===== src/rtl/uart_stream_pkg.sv =====
// Shared encodings for the COREUART host-side stream controller.
package uart_stream_pkg;

  typedef enum logic [2:0] {
    IDLE   = 3'd0,
    WRITE  = 3'd1,
    TGUARD = 3'd2,
    READ   = 3'd3,
    RGUARD = 3'd4
  } state_e;

  typedef enum logic {
    GRANT_TX = 1'b0,
    GRANT_RX = 1'b1
  } grant_e;

  function automatic int unsigned max2(input int unsigned a, input int unsigned b);
    return (a > b) ? a : b;
  endfunction

endpackage


===== src/rtl/uart_sat_counter.sv =====
// Saturating event counter with synchronous clear that overrides increment.
module uart_sat_counter #(
  parameter int WIDTH = 8
) (
  input  logic             CLK,
  input  logic             RESET_N,
  input  logic             inc,
  input  logic             clr,
  output logic [WIDTH-1:0] count
);

  // count register: clear wins, then increment until all-ones
  always_ff @(posedge CLK or negedge RESET_N) begin
    if (!RESET_N) begin
      count <= {WIDTH{1'b0}};
    end else if (clr) begin
      count <= {WIDTH{1'b0}};
    end else if (inc && (count != {WIDTH{1'b1}})) begin
      count <= count + {{(WIDTH-1){1'b0}}, 1'b1};
    end else begin
      count <= count;
    end
  end

endmodule


===== src/rtl/uart_stream_ctrl.sv =====
// Bridges valid/ready byte streams to COREUART CSN/WEN/OEN strobes with
// round-robin TX/RX arbitration, guard intervals and saturating error counters.
module uart_stream_ctrl
  import uart_stream_pkg::*;
#(
  parameter int TX_GUARD = 3,
  parameter int RX_GUARD = 3,
  parameter int CNT_W    = 8
) (
  input  logic             CLK,
  input  logic             RESET_N,
  input  logic [7:0]       tx_data,
  input  logic             tx_valid,
  output logic             tx_ready,
  output logic [7:0]       rx_data,
  output logic             rx_perr,
  output logic             rx_ferr,
  output logic             rx_valid,
  input  logic             rx_ready,
  input  logic             clr_cnt,
  output logic [CNT_W-1:0] perr_cnt,
  output logic [CNT_W-1:0] ferr_cnt,
  output logic [CNT_W-1:0] ovf_cnt,
  output logic             CSN,
  output logic             WEN,
  output logic             OEN,
  output logic [7:0]       DATA_IN,
  input  logic             TXRDY,
  input  logic             RXRDY,
  input  logic [7:0]       DATA_OUT,
  input  logic             PARITY_ERR,
  input  logic             FRAMING_ERR,
  input  logic             OVERFLOW
);

  localparam int GUARD_MAX = int'(max2(TX_GUARD, RX_GUARD));
  localparam int GUARD_W   = (GUARD_MAX < 2) ? 1 : $clog2(GUARD_MAX);

  state_e             state_r;
  grant_e             last_grant_r;
  logic [GUARD_W-1:0] guard_cnt_r;
  logic               ovf_prev_r;
  logic               tx_elig_s;
  logic               rx_elig_s;
  logic               grant_tx_s;
  logic               grant_rx_s;
  logic               perr_inc_s;
  logic               ferr_inc_s;
  logic               ovf_inc_s;

  // arbiter: round-robin between TX and RX, only evaluated in IDLE and out of reset
  always_comb begin
    tx_elig_s  = tx_valid & TXRDY & RESET_N;
    rx_elig_s  = RXRDY & (~rx_valid | rx_ready) & RESET_N;
    grant_tx_s = 1'b0;
    grant_rx_s = 1'b0;
    if (state_r == IDLE) begin
      if (tx_elig_s && rx_elig_s) begin
        if (last_grant_r == GRANT_RX) begin
          grant_tx_s = 1'b1;
        end else begin
          grant_rx_s = 1'b1;
        end
      end else if (tx_elig_s) begin
        grant_tx_s = 1'b1;
      end else if (rx_elig_s) begin
        grant_rx_s = 1'b1;
      end else begin
        grant_tx_s = 1'b0;
        grant_rx_s = 1'b0;
      end
    end else begin
      grant_tx_s = 1'b0;
      grant_rx_s = 1'b0;
    end
  end

  assign tx_ready = grant_tx_s;

  // strobe FSM: strobes are set on entry to WRITE/READ so they come straight from flops
  always_ff @(posedge CLK or negedge RESET_N) begin
    if (!RESET_N) begin
      state_r      <= IDLE;
      last_grant_r <= GRANT_RX;
      guard_cnt_r  <= {GUARD_W{1'b0}};
      CSN          <= 1'b1;
      WEN          <= 1'b1;
      OEN          <= 1'b1;
      DATA_IN      <= 8'h00;
    end else begin
      case (state_r)
        IDLE: begin
          if (grant_tx_s) begin
            DATA_IN      <= tx_data;
            last_grant_r <= GRANT_TX;
            CSN          <= 1'b0;
            WEN          <= 1'b0;
            state_r      <= WRITE;
          end else if (grant_rx_s) begin
            last_grant_r <= GRANT_RX;
            CSN          <= 1'b0;
            OEN          <= 1'b0;
            state_r      <= READ;
          end else begin
            state_r <= IDLE;
          end
        end
        WRITE: begin
          CSN         <= 1'b1;
          WEN         <= 1'b1;
          guard_cnt_r <= {GUARD_W{1'b0}};
          state_r     <= TGUARD;
        end
        TGUARD: begin
          if (guard_cnt_r == GUARD_W'(TX_GUARD - 1)) begin
            state_r <= IDLE;
          end else begin
            guard_cnt_r <= guard_cnt_r + {{(GUARD_W-1){1'b0}}, 1'b1};
          end
        end
        READ: begin
          CSN         <= 1'b1;
          OEN         <= 1'b1;
          guard_cnt_r <= {GUARD_W{1'b0}};
          state_r     <= RGUARD;
        end
        RGUARD: begin
          if (guard_cnt_r == GUARD_W'(RX_GUARD - 1)) begin
            state_r <= IDLE;
          end else begin
            guard_cnt_r <= guard_cnt_r + {{(GUARD_W-1){1'b0}}, 1'b1};
          end
        end
        default: begin
          CSN     <= 1'b1;
          WEN     <= 1'b1;
          OEN     <= 1'b1;
          state_r <= IDLE;
        end
      endcase
    end
  end

  // output stream: a capture on the READ closing edge takes priority over the accept
  always_ff @(posedge CLK or negedge RESET_N) begin
    if (!RESET_N) begin
      rx_data  <= 8'h00;
      rx_perr  <= 1'b0;
      rx_ferr  <= 1'b0;
      rx_valid <= 1'b0;
    end else if (state_r == READ) begin
      rx_data  <= DATA_OUT;
      rx_perr  <= PARITY_ERR;
      rx_ferr  <= FRAMING_ERR;
      rx_valid <= 1'b1;
    end else if (rx_valid && rx_ready) begin
      rx_valid <= 1'b0;
    end else begin
      rx_valid <= rx_valid;
    end
  end

  // previous OVERFLOW level for rising-edge detection
  always_ff @(posedge CLK or negedge RESET_N) begin
    if (!RESET_N) begin
      ovf_prev_r <= 1'b0;
    end else begin
      ovf_prev_r <= OVERFLOW;
    end
  end

  assign perr_inc_s = (state_r == READ) & PARITY_ERR;
  assign ferr_inc_s = (state_r == READ) & FRAMING_ERR;
  assign ovf_inc_s  = OVERFLOW & ~ovf_prev_r;

  uart_sat_counter #(.WIDTH(CNT_W)) u_perr_cnt (
    .CLK(CLK), .RESET_N(RESET_N), .inc(perr_inc_s), .clr(clr_cnt), .count(perr_cnt)
  );

  uart_sat_counter #(.WIDTH(CNT_W)) u_ferr_cnt (
    .CLK(CLK), .RESET_N(RESET_N), .inc(ferr_inc_s), .clr(clr_cnt), .count(ferr_cnt)
  );

  uart_sat_counter #(.WIDTH(CNT_W)) u_ovf_cnt (
    .CLK(CLK), .RESET_N(RESET_N), .inc(ovf_inc_s), .clr(clr_cnt), .count(ovf_cnt)
  );

endmodule


===== config.mk =====
export PLATFORM = asap7
export DESIGN_NAME = uart_stream_ctrl
export DESIGN_NICKNAME = d
export VERILOG_FILES = /design/src/rtl/uart_stream_pkg.sv /design/src/rtl/uart_sat_counter.sv /design/src/rtl/uart_stream_ctrl.sv
export SDC_FILE = /design/constraint.sdc
export NUM_CORES = 1
export LEC_CHECK = 0
export ABC_AREA = 0
export BUFFER_PORTS_ARGS = -buffer_cell BUFx2_ASAP7_75t_R
export CORE_ASPECT_RATIO = 2
export CORE_MARGIN = 1
export CORE_UTILIZATION = 55
export CORNER = TC
export CTS_BUF_LIST = BUFx2_ASAP7_75t_R
export DETAILED_ROUTE_END_ITERATION = 7
export GPL_TIMING_DRIVEN = 0
export PLACE_DENSITY_LB_ADDON = 0.15
export SLEW_MARGIN = 40
export SYNTH_ARGS = -nofsm -noshare
export SYNTH_HDL_FRONTEND = slang
export SYNTH_SLANG_ARGS = --single-unit

===== constraint.sdc =====
# times in ps, capacitances in fF
create_clock -name CLK -period 340 [get_ports CLK]
set_input_delay 17 -clock CLK [delete_from_list [all_inputs] [get_ports CLK]]
set_output_delay 17 -clock CLK [all_outputs]
set_load 2 [all_outputs]

**Word level (Yosys, flattened, before mapping)**

Cells that the tools add are included.

- Register bits: 53

- Add/sub/neg operators: 4
- Eq/ne operators: 14
- Muxes and demuxes: 32
- Bitwise logic cells: 13
- Reductions and logical operators: 22

Operators with widths:

| kind | count |
|---|---|
| 8-bit two-way mux | 6 |
| 8-bit by 1-bit adder with 8-bit output, second input constant | 3 |
| 8-bit != test, second input constant | 3 |
| 1-bit two-way mux | 17 |
| 3-bit one-hot mux with 4 select lines | 1 |
| 2-bit nonzero test | 6 |
| 2-bit AND reduction | 5 |
| 2-bit != test, second input constant | 4 |
| 1-bit bitwise AND | 7 |
| 3-bit by 2-bit == test with 1-bit output, second input constant | 2 |
| 2-bit two-way mux | 3 |
| 1-bit one-hot mux with 2 select lines | 3 |
| 3-bit OR reduction | 2 |
| 1-bit logical AND | 5 |
| 1-bit NOT | 5 |
| 2-bit one-hot mux with 2 select lines | 1 |
| 2-bit OR reduction | 2 |
| 3-bit by 1-bit == test with 1-bit output, second input constant | 1 |
| 3-bit == test, second input constant | 1 |
| 3-bit logical NOT | 1 |
| 3-bit two-way mux | 1 |
| 3-bit != test, second input constant | 1 |
| 3-bit AND reduction | 1 |
| 2-bit by 1-bit adder with 2-bit output, second input constant | 1 |
| 3 further kinds | 3 |

**Longest topological paths before layout**

Gate-level depths: netlist of run 1.

- Depth in word-level cells: 11
- Depth in mapped cells: 7

**Modules after synthesis**

From an unflattened synthesis of run 1, not the netlist that was laid out.

- Cells, all modules: 280
- Area, all modules: 40.270 µm²

By module, submodules not included:

| module | instances | cells an instance | area each (µm²) | seq. area each (µm²) |
|---|---|---|---|---|
| uart_stream_ctrl | 1 | 139 | 20.281 | 10.993 |
| uart_sat_counter | 3 | 47 | 6.663 | 3.033 |

**Worst setup path before layout of run 1**

OpenSTA, ideal clock, no wires.

- Path type: flip-flop to flip-flop
- Start point: register u_ferr_cnt.count[2]
- End point: register u_ferr_cnt.count[7]
- Library setup time: 28.5 ps
- Arrival: 221.3 ps
- Required time: 311.5 ps
- Setup slack: 90.1 ps
- Stages on the path, launching flop included: 5
- Path buffers: 0
- Period minus slack after synthesis: 249.9 ps
- Path through: DFFASRHQNx1 -> OR4x1 -> OR4x2 -> OR3x1 -> AOI21x1

- Longest elaborated chain between the ends: 3
- Elaborated cells on any way between the ends: 6
- Classes of those cells: add/sub (1); eq/ne (1); mux (2); reduce/logical (2)

RTL lines:

| item | RTL line | source |
|---|---|---|
| from (decl) | uart_sat_counter.sv:9 | `output logic [WIDTH-1:0] count` |
| from (signal assigned) | uart_sat_counter.sv:15 | `count <= {WIDTH{1'b0}};` |
| from (signal assigned) | uart_sat_counter.sv:17 | `count <= {WIDTH{1'b0}};` |
| from (signal assigned) | uart_sat_counter.sv:19 | `count <= count + {{(WIDTH-1){1'b0}}, 1'b1};` |
| 8-bit by 1-bit adder with 8-bit output / 8-bit != test (equally long branches) | uart_sat_counter.sv:19, uart_sat_counter.sv:18 |  |
| 8-bit two-way mux / 1-bit logical AND (equally long branches) | uart_sat_counter.sv:18 | `end else if (inc && (count != {WIDTH{1'b1}})) begin` |
| 8-bit two-way mux / 2-bit nonzero test (equally long branches) | -- |  |

Parallel ways exist; a longest one is shown, timed or not. The select of a mux whose other input is x is not followed.
A chain may end at the register's enable or synchronous reset.

**Worst setup path after layout of run 1**

- Start point: register state_r[1]
- End point: output tx_ready

- Longest elaborated chain between the ends: 2

RTL lines:

| item | RTL line | source |
|---|---|---|
| from (decl) | uart_stream_ctrl.sv:39 | `state_e state_r;` |
| from (signal assigned) | uart_stream_ctrl.sv:83 | `state_r <= IDLE;` |
| from (signal assigned) | uart_stream_ctrl.sv:98 | `state_r <= WRITE;` |
| from (signal assigned) | uart_stream_ctrl.sv:103 | `state_r <= READ;` |
| 3-bit logical NOT | uart_stream_ctrl.sv:57 | `if (state_r == IDLE) begin` |
| 1-bit two-way mux | uart_stream_ctrl.sv:57 |  |
| to (decl) | uart_stream_ctrl.sv:14 | `output logic tx_ready,` |

Every way passes these cells.

==> results of run 1 <==
-- critical path, stage by stage (launching register included) --
cell and delay [ps]:
DFFASRHQNx1_ASAP7_75t_R 68, BUFx6f_ASAP7_75t_R 27, NAND3x1_ASAP7_75t_R 23, AO211x2_ASAP7_75t_R 44
INVx2_ASAP7_75t_R 12, BUFx3_ASAP7_75t_R 26, BUFx2_ASAP7_75t_R 26
-- metrics by stage --
stage,std cells,cell area [µm²],power [µW],utilization [%]
detailed placement,486,49.2,497,71.4
global route,540,53.1,600,77.1
floorplan,328,41.5,426,-
global placement,486,49.2,492,71.4
CTS,530,52.4,575,76.0
finish,540,53.1,578,77.1
-- placed cells by master (no fill, tap or decap), types with 4 or more instances in the layout --
master                   count
AND2x2_ASAP7_75t_R          12
AND3x1_ASAP7_75t_R          13
AND5x1_ASAP7_75t_R           4
AO21x1_ASAP7_75t_R          34
AOI21x1_ASAP7_75t_R          6
BUFx2_ASAP7_75t_R          127
BUFx3_ASAP7_75t_R            4
DFFASRHQNx1_ASAP7_75t_R     53
INVx1_ASAP7_75t_R           55
INVx2_ASAP7_75t_R            4
NAND2x1_ASAP7_75t_R          5
NOR2x1_ASAP7_75t_R          19
OA211x2_ASAP7_75t_R          5
OA21x2_ASAP7_75t_R           8
OAI21x1_ASAP7_75t_R          5
OR2x2_ASAP7_75t_R            5
OR3x1_ASAP7_75t_R            9
OR4x1_ASAP7_75t_R           13
TIEHIx1_ASAP7_75t_R         53
-- final cells by class --
type	instances	area, µm²	area share [%]
clock inverter	2	0.117	0.219
sequential	53	20.1	37.8
buffer	8	0.700	1.32
inverter	57	2.52	4.75
clock buffer	6	0.437	0.823
tap	86	2.51	4.72
multi-input combinational	157	15.8	29.8
tie	53	2.32	4.36
timing repair buffer	118	8.62	16.2
-- routing by layer --
metal / GRT usage, % / up-vias / share of wire, %
M7: 0 / - / 0
M6: 0 / 0 / 0
M4: 3.54 / 41 / 8.9
M5: 3.49 / 0 / 3.9
M3: 22.1 / 195 / 57
M2: 16.8 / 1770 / 30
M1: - / 1218 / -
-- logic make-up (layout without fill, tap and decap cells) --
group,after synthesis,count (layout)
other,1,53
AOI/OAI and AO/OA,66,66
buffers and inverters,65,191
and+or+nand+nor,89,89
DFF,53,53
xor gates and xnor gates,2,2
-- flip-flops by register name, indices dropped and copies added (netlist names) --
signal / flops
DATA_IN: 8
rx_data: 8
u_ferr_cnt.count: 8
u_ovf_cnt.count: 8
u_perr_cnt.count: 8
state_r: 3
guard_cnt_r: 2
CSN: 1
OEN: 1
WEN: 1
last_grant_r: 1
ovf_prev_r: 1
rx_ferr: 1
rx_perr: 1
rx_valid: 1
-- cells in the mapped netlist, types with 2 or more instances --
library cell | n | share of area [%]
INVx1_ASAP7_75t_R | 55 | 6.1
OAI21x1_ASAP7_75t_R | 5 | 1.5
OR4x1_ASAP7_75t_R | 13 | 3.4
NOR2x1_ASAP7_75t_R | 19 | 4.2
AND4x1_ASAP7_75t_R | 3 | 0.78
OA21x2_ASAP7_75t_R | 8 | 2.1
OR3x1_ASAP7_75t_R | 9 | 2.0
OR2x2_ASAP7_75t_R | 5 | 1.1
AOI211x1_ASAP7_75t_R | 3 | 1.3
AND3x1_ASAP7_75t_R | 13 | 2.9
BUFx2_ASAP7_75t_R | 4 | 0.74
NAND3x1_ASAP7_75t_R | 3 | 1.2
AOI21x1_ASAP7_75t_R | 6 | 1.8
AND2x2_ASAP7_75t_R | 12 | 2.7
AND5x1_ASAP7_75t_R | 4 | 1.2
DFFASRHQNx1_ASAP7_75t_R | 53 | 51
OA211x2_ASAP7_75t_R | 5 | 1.5
NAND2x1_ASAP7_75t_R | 5 | 1.1
AO21x1_ASAP7_75t_R | 34 | 7.6
INVx2_ASAP7_75t_R | 2 | 0.30
BUFx3_ASAP7_75t_R | 3 | 0.67
-- what timing repair did --
item                                   4_1_cts  5_1_grt
setup buffers                                0        0
hold buffers                                36       10
gates resized for setup                      0        0
endpoints found under the hold margin       73       11
-- final timing paths --
kind / cells past startpoint / start / to
min: 4 / tx_data[6] / DATA_IN[6]
max reg2reg: 4 / u_ferr_cnt.count[2] / u_ferr_cnt.count[4]
min reg2reg: 1 / rx_perr / rx_perr
max: 6 / state_r[1] / tx_ready
min in group asynchronous: 4 / RESET_N / u_perr_cnt.count[2]
max in group asynchronous: 5 / RESET_N / rx_data[7]
-- power by group through the flow --
stage          clock (µW)  combinational [µW]  sequential, µW
6_report             75.4                 266             237
5_1_grt              81.4                 280             239
4_1_cts              76.1                 263             237
3_5_place_dp            0                 255             242
3_3_place_gp            0                 251             241
2_1_floorplan           0                 187             239
==> results summary, run 1 <==
The category of the worst setup path capture point is an output pin. The synthesized netlist devotes 17.9% of its cell area to compound gates. The combinational cell fraction of total power came out at 46.0%. The fraction of registers with async set or reset after synthesis came out at 100%. The count of port buffers added during placement came out at 72. The maximum vdd drop is 0.00392 V. The proportion of synthesized chip area in sequential cells is 51.3%. The power density of the placed cells is 10900 nW/µm². The arrival time at the worst endpoint is 287 ps. Global routing finished with a remaining overflow of 0. The floorplan step defined a core boundary enclosing 69.0 µm².

Routability-driven placement finished with a final weighted congestion of 0.561. The synthesis warning total is 1. The first-pass detailed-route iteration total is 4. No sink is reached through more buffers than the 2 on the longest clock path. Among all flip-flop cells after synthesis, the most frequent one is DFFASRHQNx1_ASAP7_75t_R.

After layout, the minimum clock period comes to 304 ps. The largest net degree at the start of global routing came out at 33. The worst setup slack after layout is 35.8 ps. The die height is 13.9 µm.

The routed wire length is 853 µm. Summed over all nets, wire length on M3 after detailed routing comes to 489 µm. At the placement stage, the worst setup path has a slack of 25.4 ps. The count of cell types in the netlist came out at 33. The register-to-register path setup slack came out at 77 ps.

The H-tree was split into 2 levels. Of the total synthesized cell area, the portion taken by AND, OR, NAND and NOR gates is 21.7%. The first global-routing pass estimated 1340 µm of wire. The count of final hold-check violations came out at 0. The post-DP HPWL is 596 µm.

The highest fanout seen on the critical path came out at 10. Setup repair after global routing left no endpoint under its margin. For the pin with the worst max-slew slack, the measured transition is 136 ps. The setup clock skew after layout is 5.65 ps. The die covers 111 µm². The maximum frequency from static timing analysis came out at 3290 MHz.

The synthesized area is 39.2 µm². The final-report setup violation count came out at 0. After detailed routing, the wire length on M2 is 252 µm. Dividing the detail-routed wire length by the instance count gives 1.58 µm. The filler cell count came out at 371. The share of final-layout standard cells stronger than drive strength 1 is 37.9%. For this block, the via count after detailed routing is 3224. The sequential cell fraction of total power is 41.0%.

The overall die width is 7.97 µm. The path class of the tightest hold or removal check is in2reg. By startpoint and endpoint, the worst setup path is classified as reg2out.

The number of global-route vias before repair is 3081. Clock latency on the worst-skew pair, taken at its later pin, is 59 ps. The final number of max-transition violations came to 0. The post-synthesis share of cell area spent on full adders, half adders and majority gates came out at 0%. The area growth from synthesis to layout is 35.6%.

Buffers inserted during clock tree synthesis total 5. The floorplan row count is 43. By area, the combinational part of the netlist is dominated by simple AND/OR/NAND/NOR gates. The count of mapped cells out of synthesis is 276.

The clock network power share came out at 13.0%. The clock tree root driver cell is BUFx2_ASAP7_75t_R. The data required time of the critical path came out at 323 ps. The clock tree from TritonCTS is built. The internal power summed over all cells came out at 358 µW. A synthesized cell averages 0.142 µm². The remaining antenna violation count came out at 0. The aggregate global-route resource usage is 9.52%. Hold is met by 4.37 ps. The worst pin sits at a relative slew slack of 57.4%. The fraction of the cycle the final worst path needs is 89.5%.

The static leakage is 0.0368 µW. The setup total negative slack is 0 ps. For this design, the sink count on the clock tree is 53.

For this run, design rule violations remaining after detail routing come to 0. The net load switching power is 220 µW. The initial core utilization is 56.8%. The count of max-cap constraint violations came out at 0. Net switching is 38.1% of the power.

The number of top-level pins is 73. The via density per instance came out at 5.97. The flow ran to the end, and the final reports show no timing, DRC or antenna violations.

The synthesized-area fraction occupied by xor and xnor cells came out at 0.818%. The number of antenna diodes in the final layout is 0. Clock-pin slew was measured on the worst setup and hold paths at 45 ps. The total length of routed M4 wires is 76 µm. STA classifies the critical path startpoint as a register. The number of flip-flops and latches in the synthesized netlist is 53. The detailed router finished its first iteration with 95 violations. After the last flow step, the layout net total stands at 479.
Note: power is estimated with default switching activity, not from simulation.
==> inputs of run 2 (changes only) <==
- clock period: 340 -> 300 ps (I/O delays scaled with it)
==> run 2 against run 1 <==
Net effect:
- combinational power is 16% higher
- cell count increased by 2.2%
- power grew 15%
- first-iteration DRC count down 64%
- sequential power grew 14%
- worst setup slack worse by 21 ps
- design area increased by 2.2%
- via count increased by 1.7%
- sequential cell count stayed put
- global-route usage increased by 0.17 points
- largest power group unchanged
==> results summary, run 2 (same netlist as run 1, synthesis figures left out) <==
The share of final-layout standard cells stronger than drive strength 1 was 39.5% (was 37.9%). Setup repair after global routing missed its margin: false (unchanged). The area used by multi-input combinational logic came to 15.8 µm² (unchanged).

The longest individual stage delay on the worst path is 68 ps (about the same). The sum of buffers and inverters on the critical path was 4 (unchanged). The overall die width came to 7.97 µm (unchanged).

The post-route cell area is 54.3 µm² (was 53.1 µm²). The critical path class is reg2out (unchanged). The fraction of the cycle the final worst path needs is 94.9%. The via density per instance is 5.94 (was 5.97).

The count of nets after finishing came out at 491 (was 479). The count of port buffers added during placement came out at 72 (unchanged). The worst min-delay path category is in2reg (unchanged). The initial core utilization is 56.8% (unchanged).

The number of CTS-inserted buffers is 5 (unchanged). The count of final hold-check violations came out at 0 (unchanged). The via count of the routed design is 3278 (was 3224). The post-DP HPWL was 596 µm (unchanged). The detailed-route wire length per cell came out at 1.60 µm (was 1.58 µm). Most frequent cells in the layout: 136 x BUFx2_ASAP7_75t_R, 55 x INVx1_ASAP7_75t_R, 53 x DFFASRHQNx1_ASAP7_75t_R, 53 x TIEHIx1_ASAP7_75t_R, 34 x AO21x1_ASAP7_75t_R (was 127 x BUFx2_ASAP7_75t_R, 55 x INVx1_ASAP7_75t_R, 53 x DFFASRHQNx1_ASAP7_75t_R, 53 x TIEHIx1_ASAP7_75t_R, 34 x AO21x1_ASAP7_75t_R). The setup total negative slack is 0 ps (unchanged).

The area growth from synthesis to final layout is 38.6% (was 35.6%). The final total power came out at 662 µW (was 578 µW). The deepest level of the CTS H-tree came out at 2 (unchanged). The worst slew slack as a fraction of its limit is 78.9% (was 57.4%). Ordered cell list for the critical path: BUFx6f, NAND3x1, AO211x2, INVx2, BUFx3, BUFx2 (unchanged). The maximum frequency from static timing analysis came out at 3510 MHz. The largest net degree at the start of global routing came out at 42 (was 33). The remaining antenna violation count is 0 (unchanged). The aggregate global-route resource usage came out at 9.69% (was 9.52%). The routed wire length was 881 µm (was 853 µm). The floorplan row count is 43 (unchanged). The total inserted antenna cells is 0 (unchanged). The highest fanout seen on the critical path came out at 10 (unchanged). The placed instance area came out at 49.2 µm² (unchanged). The first-pass GRT wire length is 1360 µm (was 1340 µm). The transition time at the pin with the least slew margin came out at 67.5 ps (was 136 ps). The sum of overflow across all layers after global routing came to 0 (unchanged).

The first-pass detailed-route iteration total came out at 4 (unchanged). The number of global-route vias before repair is 3069 (was 3081). The maximum vdd drop was 0.00442 V (was 0.00392 V). The flip-flop and latch area came out at 20.1 µm² (unchanged). The insertion delay of the later-clocked pin in the worst-skew pair is 59 ps (about the same). The static leakage is 0.0383 µW (was 0.0368 µW). The category of the worst setup path capture point was an output pin (unchanged). The die height came out at 13.9 µm (unchanged).

The power density of the placed cells is 12200 nW/µm² (was 10900 nW/µm²). The placeable core region is 69.0 µm² (unchanged). The setup clock skew after layout is 5.63 ps (was 5.65 ps).

The arrival time at the worst endpoint was 270 ps (was 287 ps). The cell with the largest stage delay on the worst path is DFFASRHQNx1_ASAP7_75t_R (unchanged). The maximum buffer depth of the clock tree came out at 2 (unchanged).

The worst setup slack after layout came out at 15.2 ps (was 35.8 ps). Run status: complete, no violations (unchanged). The routability congestion estimate from global placement came out at 0.561 (unchanged). The remaining routing DRC violations came out at 0 (unchanged). The CTS sink count is 53 (unchanged). The clock transition at the registers of the reported paths is 42 ps (was 45 ps). The worst slack at placement was -12.6 ps (was 25.4 ps). The clock tree from TritonCTS was built (unchanged).

The leading cell type in the layout, fill and taps excluded was BUFx2_ASAP7_75t_R (unchanged). The number of top-level pins is 73 (unchanged). The type of element launching the critical path is a register (unchanged). The count of max-cap constraint violations is 0 (unchanged). The total die area came out at 111 µm² (unchanged). The clock tree root driver cell is BUFx2_ASAP7_75t_R (unchanged). The violation count after the first detailed-routing iteration came out at 34 (was 95).

The data required time of the critical path came out at 285 ps (was 323 ps). The filler cell count came to 347 (was 371). The clock period minus worst slack came out at 285 ps.

The family with the most delay on the worst path is buffers and inverters (unchanged). The final number of max-transition violations came out at 0 (unchanged). The final-report setup violation count came to 0 (unchanged).
==> run 2: cell count changes in the layout (fill, tap and decap cells not counted), sizes merged <==
cell,change
BUF,+12
==> run 2: worst paths after layout <==
kind                                       end           startpoint  cells past startpoint  slack (ps)
max reg2reg                u_ferr_cnt.count[4]  u_ferr_cnt.count[2]                      4          36
max in group asynchronous  u_perr_cnt.count[3]              RESET_N                      8         162
min reg2reg                            rx_perr              rx_perr                      1          55
min in group asynchronous                  OEN              RESET_N                      5           7
max                                   tx_ready           state_r[1]                      6          15
min                                 DATA_IN[0]           tx_data[0]                      4           6
==> run 2: worst reg2reg max path, stage by stage, from the launching register on <==
cell and delay, ps:
DFFASRHQNx1_ASAP7_75t_R 84, OR4x1_ASAP7_75t_R 53, OR4x2_ASAP7_75t_R 62, OR3x1_ASAP7_75t_R 33, OA211x2_ASAP7_75t_R 35
==> run 2: power breakdown <==
part           internal (µW)  total (µW)  switching [µW]
clock                   22.1        84.7            62.7
sequential               236         269            32.4
combinational            152         309             157
==> run 2: metrics by stage <==
stage	instances	util [%]	hold WS (ps)
after global placement	486	71.4	22.7
final	552	78.8	5.80
after detailed placement	486	71.4	22.9
after CTS	535	76.6	0.126
after floorplan	328	-	-11.7
after global routing	552	78.8	1.26
==> run 2: timing repair <==
action                                  in CTS  in global routing
setup buffers                                1                  0
endpoints found under the setup margin       1                  0
gates resized for setup                      0                  0
hold endpoints to repair                    77                 15
hold buffers                                40                 15
==> run 2: cell type report <==
cell class	instances	area share (%)
Buffer	8	1.29
Clock buffer	6	0.805
Clock inverter	2	0.215
Inverter	57	4.64
Multi-Input combinational cell	157	29.1
Sequential cell	53	37.0
Tap cell	86	4.62
Tie cell	53	4.27
Timing Repair Buffer	130	18.0
==> run 2: per-layer routing <==
layer | vias to the layer above | wire length (µm) | track usage (%)
M1 | 1242 | - | -
M2 | 1757 | 261 | 17.3
M3 | 239 | 497 | 22.5
M4 | 40 | 87 | 3.58
M5 | 0 | 34 | 3.42
M6 | 0 | 0 | 0
M7 | - | 0 | 0
